<file path="src/rtl/ahbl_if.sv">
// ahbl_if: AHB-Lite address/control/data bundle shared by masters and slaves
interface ahbl_if;
  logic [31:0] haddr;
  logic [1:0]  htrans;
  logic        hwrite;
  logic [2:0]  hsize;
  logic [2:0]  hburst;
  logic [3:0]  hprot;
  logic        hmastrlock;
  logic [31:0] hwdata;
  logic [31:0] hrdata;
  logic        hready;
  logic        hresp;
  modport master (
    output haddr, htrans, hwrite, hsize, hburst, hprot, hmastrlock, hwdata,
    input  hrdata, hready, hresp
  );
  modport slave (
    input  haddr, htrans, hwrite, hsize, hburst, hprot, hmastrlock, hwdata,
    output hrdata, hready, hresp
  );
endinterface

</file>
<file path="src/rtl/ahbl_arb2.sv">
// ahbl_arb2: two-master AHB-Lite arbiter with per-port pending address slots
module ahbl_arb2 #(
  parameter bit RR = 1'b1
) (
  input logic   hclk,
  input logic   hreset,
  ahbl_if.slave  s0,
  ahbl_if.slave  s1,
  ahbl_if.master m
);
  typedef enum logic [1:0] {IDLE, OWN0, OWN1} st_t;
  typedef struct packed {
    logic [31:0] haddr;
    logic [1:0]  htrans;
    logic        hwrite;
    logic [2:0]  hsize;
    logic [2:0]  hburst;
    logic [3:0]  hprot;
    logic        hmastrlock;
  } ac_t;
  st_t        st, nst;
  ac_t        lv [2];
  ac_t        pend [2];
  ac_t        fw;
  logic [1:0] pend_v, rq, rn, sh, shr, cap, clr;
  logic       eo_v, eo, gi, gn, arb, xfer, last, last_n, dp_v, dp_own;
  assign lv[0] = {s0.haddr, s0.htrans, s0.hwrite, s0.hsize, s0.hburst, s0.hprot, s0.hmastrlock};
  assign lv[1] = {s1.haddr, s1.htrans, s1.hwrite, s1.hsize, s1.hburst, s1.hprot, s1.hmastrlock};
  // Effective owner (granted combinationally out of IDLE) and the transfer it presents
  always_comb begin
    rq = pend_v | {lv[1].htrans[1], lv[0].htrans[1]};
    gi = &rq ? (RR ? ~last : 1'b0) : rq[1];
    eo_v = st != IDLE || |rq;
    eo = st == IDLE ? gi : st == OWN1;
    fw = hreset || !eo_v ? '0 : pend_v[eo] ? pend[eo] : lv[eo];
    xfer = m.hready && fw.htrans[1];
    arb = m.hready && !fw.htrans[0] && !fw.hmastrlock;
  end
  // Per-port handshake, pending capture/release and next owner
  always_comb begin
    for (int i = 0; i < 2; i++) begin
      sh[i] = hreset || (dp_v && dp_own == 1'(i) ? m.hready : !pend_v[i]);
      shr[i] = !hreset && dp_v && dp_own == 1'(i) && m.hresp;
      cap[i] = sh[i] && lv[i].htrans[1] && !(eo_v && eo == 1'(i) && !pend_v[i] && m.hready);
      clr[i] = eo_v && eo == 1'(i) && pend_v[i] && m.hready;
    end
    rn = (pend_v & ~clr) | {lv[1].htrans[1], lv[0].htrans[1]};
    last_n = xfer ? eo : last;
    gn = &rn ? (RR ? ~last_n : 1'b0) : rn[1];
    nst = !arb ? (!eo_v ? IDLE : eo ? OWN1 : OWN0) : !(|rn) ? IDLE : gn ? OWN1 : OWN0;
  end
  // Owner state, last-served pointer and data-phase owner
  always_ff @(posedge hclk)
    if (hreset) begin
      st <= IDLE;
      last <= 1'b1;
      dp_v <= 1'b0;
      dp_own <= 1'b0;
    end else begin
      st <= nst;
      last <= last_n;
      if (m.hready) begin
        dp_v <= fw.htrans[1];
        dp_own <= eo;
      end
    end
  // Pending address slots
  always_ff @(posedge hclk)
    for (int i = 0; i < 2; i++)
      if (hreset) pend_v[i] <= 1'b0;
      else if (cap[i]) begin
        pend_v[i] <= 1'b1;
        pend[i] <= lv[i];
      end else if (clr[i]) pend_v[i] <= 1'b0;
  assign m.haddr = fw.haddr;
  assign m.htrans = fw.htrans;
  assign m.hwrite = fw.hwrite;
  assign m.hsize = fw.hsize;
  assign m.hburst = fw.hburst;
  assign m.hprot = fw.hprot;
  assign m.hmastrlock = fw.hmastrlock;
  assign m.hwdata = dp_own ? s1.hwdata : s0.hwdata;
  assign s0.hrdata = m.hrdata;
  assign s1.hrdata = m.hrdata;
  assign s0.hready = sh[0];
  assign s1.hready = sh[1];
  assign s0.hresp = shr[0];
  assign s1.hresp = shr[1];
endmodule

</file>
<file path="src/flat_wrapper.sv">
// flat-port wrapper written by rule: the top's interface ports become plain ports
module ahbl_arb2_flat 
#(
  parameter bit RR = 1'b1
)
  (hclk, hreset, s0_haddr, s0_htrans, s0_hwrite, s0_hsize, s0_hburst, s0_hprot, s0_hmastrlock, s0_hwdata, s0_hrdata, s0_hready, s0_hresp, s1_haddr, s1_htrans, s1_hwrite, s1_hsize, s1_hburst, s1_hprot, s1_hmastrlock, s1_hwdata, s1_hrdata, s1_hready, s1_hresp, m_haddr, m_htrans, m_hwrite, m_hsize, m_hburst, m_hprot, m_hmastrlock, m_hwdata, m_hrdata, m_hready, m_hresp);
  ahbl_if s0_i ();
  ahbl_if s1_i ();
  ahbl_if m_i ();
  input logic hclk;
  input logic hreset;
  input wire logic [$bits(s0_i.haddr)-1:0] s0_haddr;
  input wire logic [$bits(s0_i.htrans)-1:0] s0_htrans;
  input wire logic [$bits(s0_i.hwrite)-1:0] s0_hwrite;
  input wire logic [$bits(s0_i.hsize)-1:0] s0_hsize;
  input wire logic [$bits(s0_i.hburst)-1:0] s0_hburst;
  input wire logic [$bits(s0_i.hprot)-1:0] s0_hprot;
  input wire logic [$bits(s0_i.hmastrlock)-1:0] s0_hmastrlock;
  input wire logic [$bits(s0_i.hwdata)-1:0] s0_hwdata;
  output wire logic [$bits(s0_i.hrdata)-1:0] s0_hrdata;
  output wire logic [$bits(s0_i.hready)-1:0] s0_hready;
  output wire logic [$bits(s0_i.hresp)-1:0] s0_hresp;
  input wire logic [$bits(s1_i.haddr)-1:0] s1_haddr;
  input wire logic [$bits(s1_i.htrans)-1:0] s1_htrans;
  input wire logic [$bits(s1_i.hwrite)-1:0] s1_hwrite;
  input wire logic [$bits(s1_i.hsize)-1:0] s1_hsize;
  input wire logic [$bits(s1_i.hburst)-1:0] s1_hburst;
  input wire logic [$bits(s1_i.hprot)-1:0] s1_hprot;
  input wire logic [$bits(s1_i.hmastrlock)-1:0] s1_hmastrlock;
  input wire logic [$bits(s1_i.hwdata)-1:0] s1_hwdata;
  output wire logic [$bits(s1_i.hrdata)-1:0] s1_hrdata;
  output wire logic [$bits(s1_i.hready)-1:0] s1_hready;
  output wire logic [$bits(s1_i.hresp)-1:0] s1_hresp;
  output wire logic [$bits(m_i.haddr)-1:0] m_haddr;
  output wire logic [$bits(m_i.htrans)-1:0] m_htrans;
  output wire logic [$bits(m_i.hwrite)-1:0] m_hwrite;
  output wire logic [$bits(m_i.hsize)-1:0] m_hsize;
  output wire logic [$bits(m_i.hburst)-1:0] m_hburst;
  output wire logic [$bits(m_i.hprot)-1:0] m_hprot;
  output wire logic [$bits(m_i.hmastrlock)-1:0] m_hmastrlock;
  output wire logic [$bits(m_i.hwdata)-1:0] m_hwdata;
  input wire logic [$bits(m_i.hrdata)-1:0] m_hrdata;
  input wire logic [$bits(m_i.hready)-1:0] m_hready;
  input wire logic [$bits(m_i.hresp)-1:0] m_hresp;
  assign s0_i.haddr = s0_haddr;
  assign s0_i.htrans = s0_htrans;
  assign s0_i.hwrite = s0_hwrite;
  assign s0_i.hsize = s0_hsize;
  assign s0_i.hburst = s0_hburst;
  assign s0_i.hprot = s0_hprot;
  assign s0_i.hmastrlock = s0_hmastrlock;
  assign s0_i.hwdata = s0_hwdata;
  assign s0_hrdata = s0_i.hrdata;
  assign s0_hready = s0_i.hready;
  assign s0_hresp = s0_i.hresp;
  assign s1_i.haddr = s1_haddr;
  assign s1_i.htrans = s1_htrans;
  assign s1_i.hwrite = s1_hwrite;
  assign s1_i.hsize = s1_hsize;
  assign s1_i.hburst = s1_hburst;
  assign s1_i.hprot = s1_hprot;
  assign s1_i.hmastrlock = s1_hmastrlock;
  assign s1_i.hwdata = s1_hwdata;
  assign s1_hrdata = s1_i.hrdata;
  assign s1_hready = s1_i.hready;
  assign s1_hresp = s1_i.hresp;
  assign m_haddr = m_i.haddr;
  assign m_htrans = m_i.htrans;
  assign m_hwrite = m_i.hwrite;
  assign m_hsize = m_i.hsize;
  assign m_hburst = m_i.hburst;
  assign m_hprot = m_i.hprot;
  assign m_hmastrlock = m_i.hmastrlock;
  assign m_hwdata = m_i.hwdata;
  assign m_i.hrdata = m_hrdata;
  assign m_i.hready = m_hready;
  assign m_i.hresp = m_hresp;
  ahbl_arb2 #(.RR(RR)) u_core (.hclk(hclk), .hreset(hreset), .s0(s0_i), .s1(s1_i), .m(m_i));
endmodule
</file>
<file path="config.mk">
export PLATFORM = asap7
export DESIGN_NAME = ahbl_arb2_flat
export DESIGN_NICKNAME = d
export VERILOG_FILES = /design/src/rtl/ahbl_if.sv /design/src/rtl/ahbl_arb2.sv /design/src/flat_wrapper.sv
export SDC_FILE = /design/constraint.sdc
export NUM_CORES = 1
export LEC_CHECK = 0
export ABC_AREA = 1
export CORE_UTILIZATION = 44
export CORNER = BC
export CTS_CLUSTER_SIZE = 40
export DETAILED_ROUTE_END_ITERATION = 16
export DONT_BUFFER_PORTS = 1
export PLACE_DENSITY_LB_ADDON = 0.08
export REMOVE_ABC_BUFFERS = 1
export SYNTH_ARGS = -nofsm -noshare
export SYNTH_HDL_FRONTEND = slang
export SYNTH_SLANG_ARGS = --single-unit
</file>
<file path="constraint.sdc">
# times in ps, capacitances in fF
create_clock -name hclk -period 275 [get_ports hclk]
set_clock_uncertainty 20 [all_clocks]
set_input_delay 41.25 -clock hclk [delete_from_list [all_inputs] [get_ports hclk]]
set_output_delay 41.25 -clock hclk [all_outputs]
set_load 5 [all_outputs]
</file>
==> impl_results.md, run 1 <==
* Post-Syn Instances at 831
* Clk slew on worst S/H paths at around 24 ps
* Die H at 16.6 um
* Io pins at ~340
* DRT M2 WL at 1.08 mm
* WP data arrival at 267 ps
* Switching Fraction at 37.0%
* Fill count at approximately 1,100
* Global-route wire length before repair at 4.10 mm
* PD cells at ~22,000 nW/um^2
* Tcrit/Tclk final at 119%
* Critical Path, Cell by Cell: INVx1, OR3x2, NAND2x2, AOI21x1, BUFx6f, INVx8, BUFx12f, NAND2x1, OA211x2, OA21x2
* Fmax at 3050 MHz
* Worst setup margin at -53.3 ps
* Failing checks: setup timing
* Pins Over Slew Limit at 0
* Initial Util at 45.1%
* Initial DRC count at 187
* Full die area at 275 sq um
* Switching power total at 972 uW
* YS warnings at 1
* Crit path launch type: register
* Yosys reg bits at 99
* Row Count at 53
* GRT Total Usage at approximately an eighth
* Critical Path RT at 214 ps
* Post-DR wirelength/cell at 2.62 um
* Outcome: finished with violations
* Largest buffer count on any clock path at 2
* Fin. Hold Viols at 0
* TritonCTS clock tree: done
* Max cap viols at 0
* Grt ovf at 0
* RSZ-0062 raised after global routing: true
* DRC at 0
* DR WL M4 at 454 um
* Layout Nets at 1,242
* Clk Latency, worst-skew pair at between 40 and 50 ps
* Setup WS pre-CTS at 0.914 ps
* Dpl hpwl at 1.90 mm
* Comb pwr share at 54.3%
* Port bufs at 0
* Commonest non-fill, non-tap cell in the layout: BUFx2
* Core Area at 208 sq um
* Setup CP Type: reg2out
* CTS buffer count at 9
* Pleak at 81.0 nW
* Peak supply drop at between 0.004 and 0.005 V
* Post-route ant nets at 0
* H-Tree Depth at 3
* Clk network pwr share at 13.0%
* Post-Syn Area per Cell at between 0.1 and 0.15 sq um
* Min Hold Slack at 2.45 ps
* Worst Hold Class: in2reg
* Sequential area share after synthesis at about 30%
* Yosys cell types at 23
* Most frequent cells in the layout: BUFx2 (243), OA21x2 (175), DFFHQNx1 (99)
* Final setup TNS at -3457 ps
* Crit path max fanout at 16
* # diodes at 0
* Slew headroom at 79.8%
* RD Place Congestion at 0.549
* CP max-delay cell: DFFHQNx1
* Final setup violation count at roughly 90
* Root buffer cell: BUFx4
* Synthesized area at 93.7 sq um
* Clk sinks at between 90 and 100
* Fin crit period at 328 ps
* Die Wd at 16.6 um
* Largest net degree at the start of global routing at 47
* Max incr delay on CP at 43 ps
* Cell Int Power at 1.66 mW
* Total wire length at 3.04 mm
* P&R area growth vs syn at 28.5%
* Drt pass-1 iters at 4
* DR vias at 8,575
* Vias in the first global route at 7,406
* Seq pwr share at approximately a third
* CP endpoint kind: primary output
* Routed length on M3 at 1.26 mm
* Worst-Margin Slew at 64.8 ps
* Share of cells above drive strength 1 at between 50% and 60%
* Drt via density at 7.39
cells in the mapped netlist:
library cell	number	share of area (%)
NOR3x1	1	0.17
INVx2	4	0.25
NAND2x2	2	0.31
AND2x2	35	3.3
DFFHQNx1	99	31
INVx1	59	2.8
NAND2x1	104	9.7
AO32x1	1	0.12
OAI21x1	15	1.9
OR3x2	1	0.11
OA211x2	45	5.6
NOR2x1	13	1.2
AND3x1	48	4.5
BUFx3	7	0.65
BUFx6f	2	0.31
AOI211x1	2	0.37
BUFx2	119	9.3
NOR2x2	2	0.31
AO21x1	84	7.8
AOI21x1	11	1.4
OR4x1	1	0.11
OA21x2	175	19
OR3x1	1	0.093
stage by stage:
stage,utilization [%],cells,power (mW),cell area (sq um)
after detailed placement,44.6,860,2.06,92.7
after global placement,44.6,860,2.05,92.7
after floorplan,-,703,1.91,84.2
after global routing,58.0,1161,2.71,120
final,58.0,1161,2.63,120
after CTS,52.9,1065,2.51,110
worst paths after layout:
path | from | endpoint | slack, ps | depth (start not counted)
worst min-delay path | s0_hwrite | u_core.pend[0][11]$_DFFE_PP_ | 2 | 4
worst min register to register | u_core.pend[1][13]$_DFFE_PP_ | u_core.pend[1][13]$_DFFE_PP_ | 22 | 1
worst max register to register | u_core.pend_v[0]$_SDFFE_PP0P_ | u_core.pend[1][12]$_DFFE_PP_ | -31 | 15
worst max-delay path | u_core.st[1]$_SDFF_PP0_ | m_hsize[0] | -53 | 10
critical path, delay by kind of cell (launching register included):
family	cells	cell delay (ps)
compound gates	3	60
flops	1	43
simple gates	3	49
buf+inv	4	56
final cells by class:
| class | instances | area (sq um) | area share [%] |
|---|---|---|---|
| timing repair buffer | 334 | 29.9 | 24.8 |
| clock inverter | 4 | 0.569 | 0.472 |
| clock buffer | 12 | 1.46 | 1.21 |
| multi-input combinational | 542 | 53.6 | 44.5 |
| sequential | 99 | 28.9 | 24.0 |
| tap | 106 | 3.09 | 2.57 |
| timing repair inverter | 1 | 0.0875 | 0.0726 |
| inverter | 63 | 2.96 | 2.46 |
state kept, by name, summed over array words and instances (netlist names):
register	cells
u_core.last	1
u_core.dp_own	1
u_core.dp_v	1
u_core.st	2
u_core.pend_v	2
u_core.pend	92
cell families (layout without fill, tap and decap cells):
family,Yosys count,after routing,share of synthesized area [%]
AO/OA/AOI/OAI,333,333,36.2
buffers and inverters,191,414,13.2
flip-flops,99,99,30.8
AND/OR/NAND/NOR,208,209,19.8
layer usage:
| layer | GRT usage [%] | up-vias | share of wire (%) |
|---|---|---|---|
| M1 | - | 3179 | - |
| M2 | 24.7 | 4437 | 35 |
| M3 | 20.2 | 695 | 41 |
| M4 | 6.89 | 188 | 15 |
| M5 | 3.71 | 72 | 4.6 |
| M6 | 4.50 | 4 | 3.5 |
| M7 | 0 | - | 0 |
power by group through the flow:
stage / Sequential [mW] / Combinational, mW / Clock (mW)
CTS: 0.853 / 1.31 / 0.348
global placement: 0.874 / 1.18 / 0
finish: 0.857 / 1.43 / 0.343
floorplan: 0.872 / 1.04 / 0
detailed placement: 0.874 / 1.18 / 0
global route: 0.864 / 1.48 / 0.364
repair_timing:
action                                  4_1_cts  5_1_grt
pin swaps                                     5       14
setup buffers                                 3       18
endpoints found under the hold margin        97       45
resized for setup                            28       75
gates cloned                                  7       16
endpoints found under the setup margin       46      127
hold buffers                                179       63
No activity file was read; power rests on OpenSTA's default activity.
==> inputs of run 2 (changes only) <==
CORE_UTILIZATION = 58   (was 44)
==> impl_results.md, run 2 (synthesized netlist as in run 1, its figures left out) <==
* Largest register FFs at 92 (unchanged)
* Final setup violation count at 85 (-7.6%)
* Routed length on M3 at 1.28 mm (+1.8%)
* Reg2reg end: u_core.pend[1][32]$_DFFE_PP_
* Post-route cell area at 122 sq um (+0.94%)
* Critical Path RT at 214 ps (about the same)
* R2R Setup Slk at -18 ps (+13 ps)
* P&R area growth vs syn at 29.7%
* TritonCTS clock tree: done
* Fill count at 681 (-37%)
* Clk slew on worst S/H paths at 25 ps (about the same)
* Pins Over Slew Limit at 0 (unchanged)
* Top flop regs: u_core.pend (92), u_core.pend_v (2), u_core.st (2)
* Row Count at 46 (-13%)
* Final setup TNS at -2671 ps (+786 ps)
* DR WL M4 at 658 um (+45%)
* Commonest non-fill, non-tap cell in the layout: BUFx2
* Root buffer cell: BUFx4
* Largest buffer count on any clock path at 2 (unchanged)
* Post-route ant nets at 0 (unchanged)
* Drt via density at 7.69 (+4.1%)
* Die H at 14.7 um (-11%)
* Crit path max fanout at 7 (-9)
* H-Tree Depth at 3 (unchanged)
* Hold Crit Depth at 4 (unchanged)
* Share of cells above drive strength 1 at 62.6% (+2.8 points)
* Core Util, Final at 77.5% (+20 points)
* M2 Use GR at 29.1% (+4.4 points)
* WP data arrival at 270 ps (+3 ps)
* FF/Latch Area at 28.9 sq um (unchanged)
* GR Util M3 at 26.9% (+6.7 points)
* Layout Nets at 1,237 (-0.40%)
* Port bufs at 0 (unchanged)
* Global-route wire length before repair at 4.15 mm (+1.3%)
* Initial Util at 59.7% (+15 points)
* Hold wc startpoint: s0_htrans[1]
* Register bank with the most flops: u_core.pend
* Fin crit period at 331 ps (+2.90 ps)
* Full die area at 216 sq um (-21%)
* Dpl hpwl at 1.91 mm (about the same)
* R2r startpoint: u_core.last$_SDFF_PP1_
* WHS Endpoint: u_core.st[0]$_SDFF_PP0_
* Failing checks: setup timing
* Core Area at 157 sq um (-25%)
* Clk sinks at 99 (unchanged)
* Peak supply drop at 0.00673 V (+45%)
* Fmax at 3020 MHz (-0.88%)
* Die Wd at 14.7 um (-11%)
* DRC at 0 (unchanged)
* Crit path launch type: register
* Most frequent cells in the layout: BUFx2 (237), OA21x2 (175), DFFHQNx1 (99)
* Initial DRC count at 137 (-27%)
* Placement Cell Area at 91.1 sq um (-1.7%)
* GRT Total Usage at 15.5% (+3.8 points)
* Worst r2r path cells at 14 (-1)
* Drt pass-1 iters at 4 (unchanged)
* Largest net degree at the start of global routing at 54 (+15%)
* PD cells at 22,100 nW/um^2 (+1.5%)
* Busiest grt layer: M2
* Worst-Margin Slew at 73.5 ps (+8.70 ps)
* Worst Hold Class: in2reg
* GR Layer Usage M4 at 11.0% (+4.1 points)
* Multi-input gate area at 55.5 sq um (+3.5%)
* Grt ovf at 0 (unchanged)
* Outcome: finished with violations
* DR vias at 8,779 (+2.4%)
* Vias in the first global route at 7,688 (+3.8%)
* Fin. Hold Viols at 0 (unchanged)
* Setup CP Type: reg2out
* Slew headroom at 77.0% (-2.7 points)
* # diodes at 0 (unchanged)
* Tcrit/Tclk final at 120% (+1.1 points)
* Worst setup margin at -56.2 ps (-2.90 ps)
* RD Place Congestion at 0.591 (+7.5%)
* Io pins at 338 (unchanged)
* Post-DR wirelength/cell at 2.79 um (+6.4%)
* Total wire length at 3.18 mm (+4.7%)
* CP endpoint kind: primary output
* Clk Latency, worst-skew pair at 51 ps (+2 ps)
* CTS buffer count at 9 (unchanged)
* DRT M2 WL at 877 um (-18%)
* Pleak at 83.7 nW (+3.3%)
* Critical Path Source: u_core.st[1]$_SDFF_PP0_
* RSZ-0062 raised after global routing: true
* Max cap viols at 0 (unchanged)
-- run 2: cell count changes in the layout (fill, tap and decap cells not counted), moves of 2 or more --
cell     delta
NAND2x2    +32
NAND2x1    -31
BUFx2       -6
BUFx6f      +4
BUFx4f      -3
BUFx12      -2
BUFx12f     -2
-- run 2: layout make-up --
cell class	instances	share of cell area, %
inverter	63	2.33
clock inverter	4	0.707
sequential	99	23.7
tap	92	2.21
multi-input combinational	543	45.6
timing repair inverter	2	0.204
clock buffer	12	1.27
timing repair buffer	327	24.0
-- run 2: metrics by stage --
step | hold WS, ps | std cells | total power [mW] | worst slack [ps]
2_1_floorplan | 18.8 | 703 | 1.91 | -306
5_1_grt | -0.645 | 1142 | 2.76 | -65.4
4_1_cts | -21.2 | 1039 | 2.56 | -51.6
3_5_place_dp | 20.8 | 835 | 2.03 | 2.36
6_report | 0.889 | 1142 | 2.69 | -56.2
3_3_place_gp | 20.3 | 835 | 2.02 | 3.94
-- run 2: what timing repair did --
| action | 4_1_cts | 5_1_grt |
|---|---|---|
| endpoints found under the hold margin | 97 | 54 |
| gates resized for setup | 37 | 93 |
| pin swaps | 10 | 74 |
| cloned | 9 | 17 |
| setup endpoints to repair | 46 | 90 |
| hold buffers | 175 | 98 |
| setup buffers | 4 | 28 |
-- run 2: worst max-delay path, stage by stage, from the launching register on --
cell and delay [ps]:
DFFHQNx1 43, INVx1 11, OR3x2 28, NAND2x2 12, AOI21x1 17, BUFx6f 21, INVx8 9, BUFx12f 15
NAND2x1 7, OA211x2 27, OA21x2 24
-- run 2: per-layer routing --
layer  up-vias  share of wire, %
M1        3170                 -
M2        4468                28
M3         864                40
M4         217                21
M5          56               8.8
M6           4               2.5
M7           -                 0
-- run 2: worst max path at each step --
stage / end / depth (start not counted)
6_report: m_haddr[12] / 10
5_1_grt: m_haddr[7] / 11
3_5_place_dp: m_haddr[16] / 10
4_1_cts: m_haddr[17] / 10
3_3_place_gp: m_haddr[19] / 10
2_1_floorplan: u_core.st[1]$_SDFF_PP0_ / 10
-- run 2: power by group --
part	switching, mW	internal [mW]
sequential	0.102	0.774
combinational	0.707	0.744
clock	0.209	0.154
total	1.02	1.67
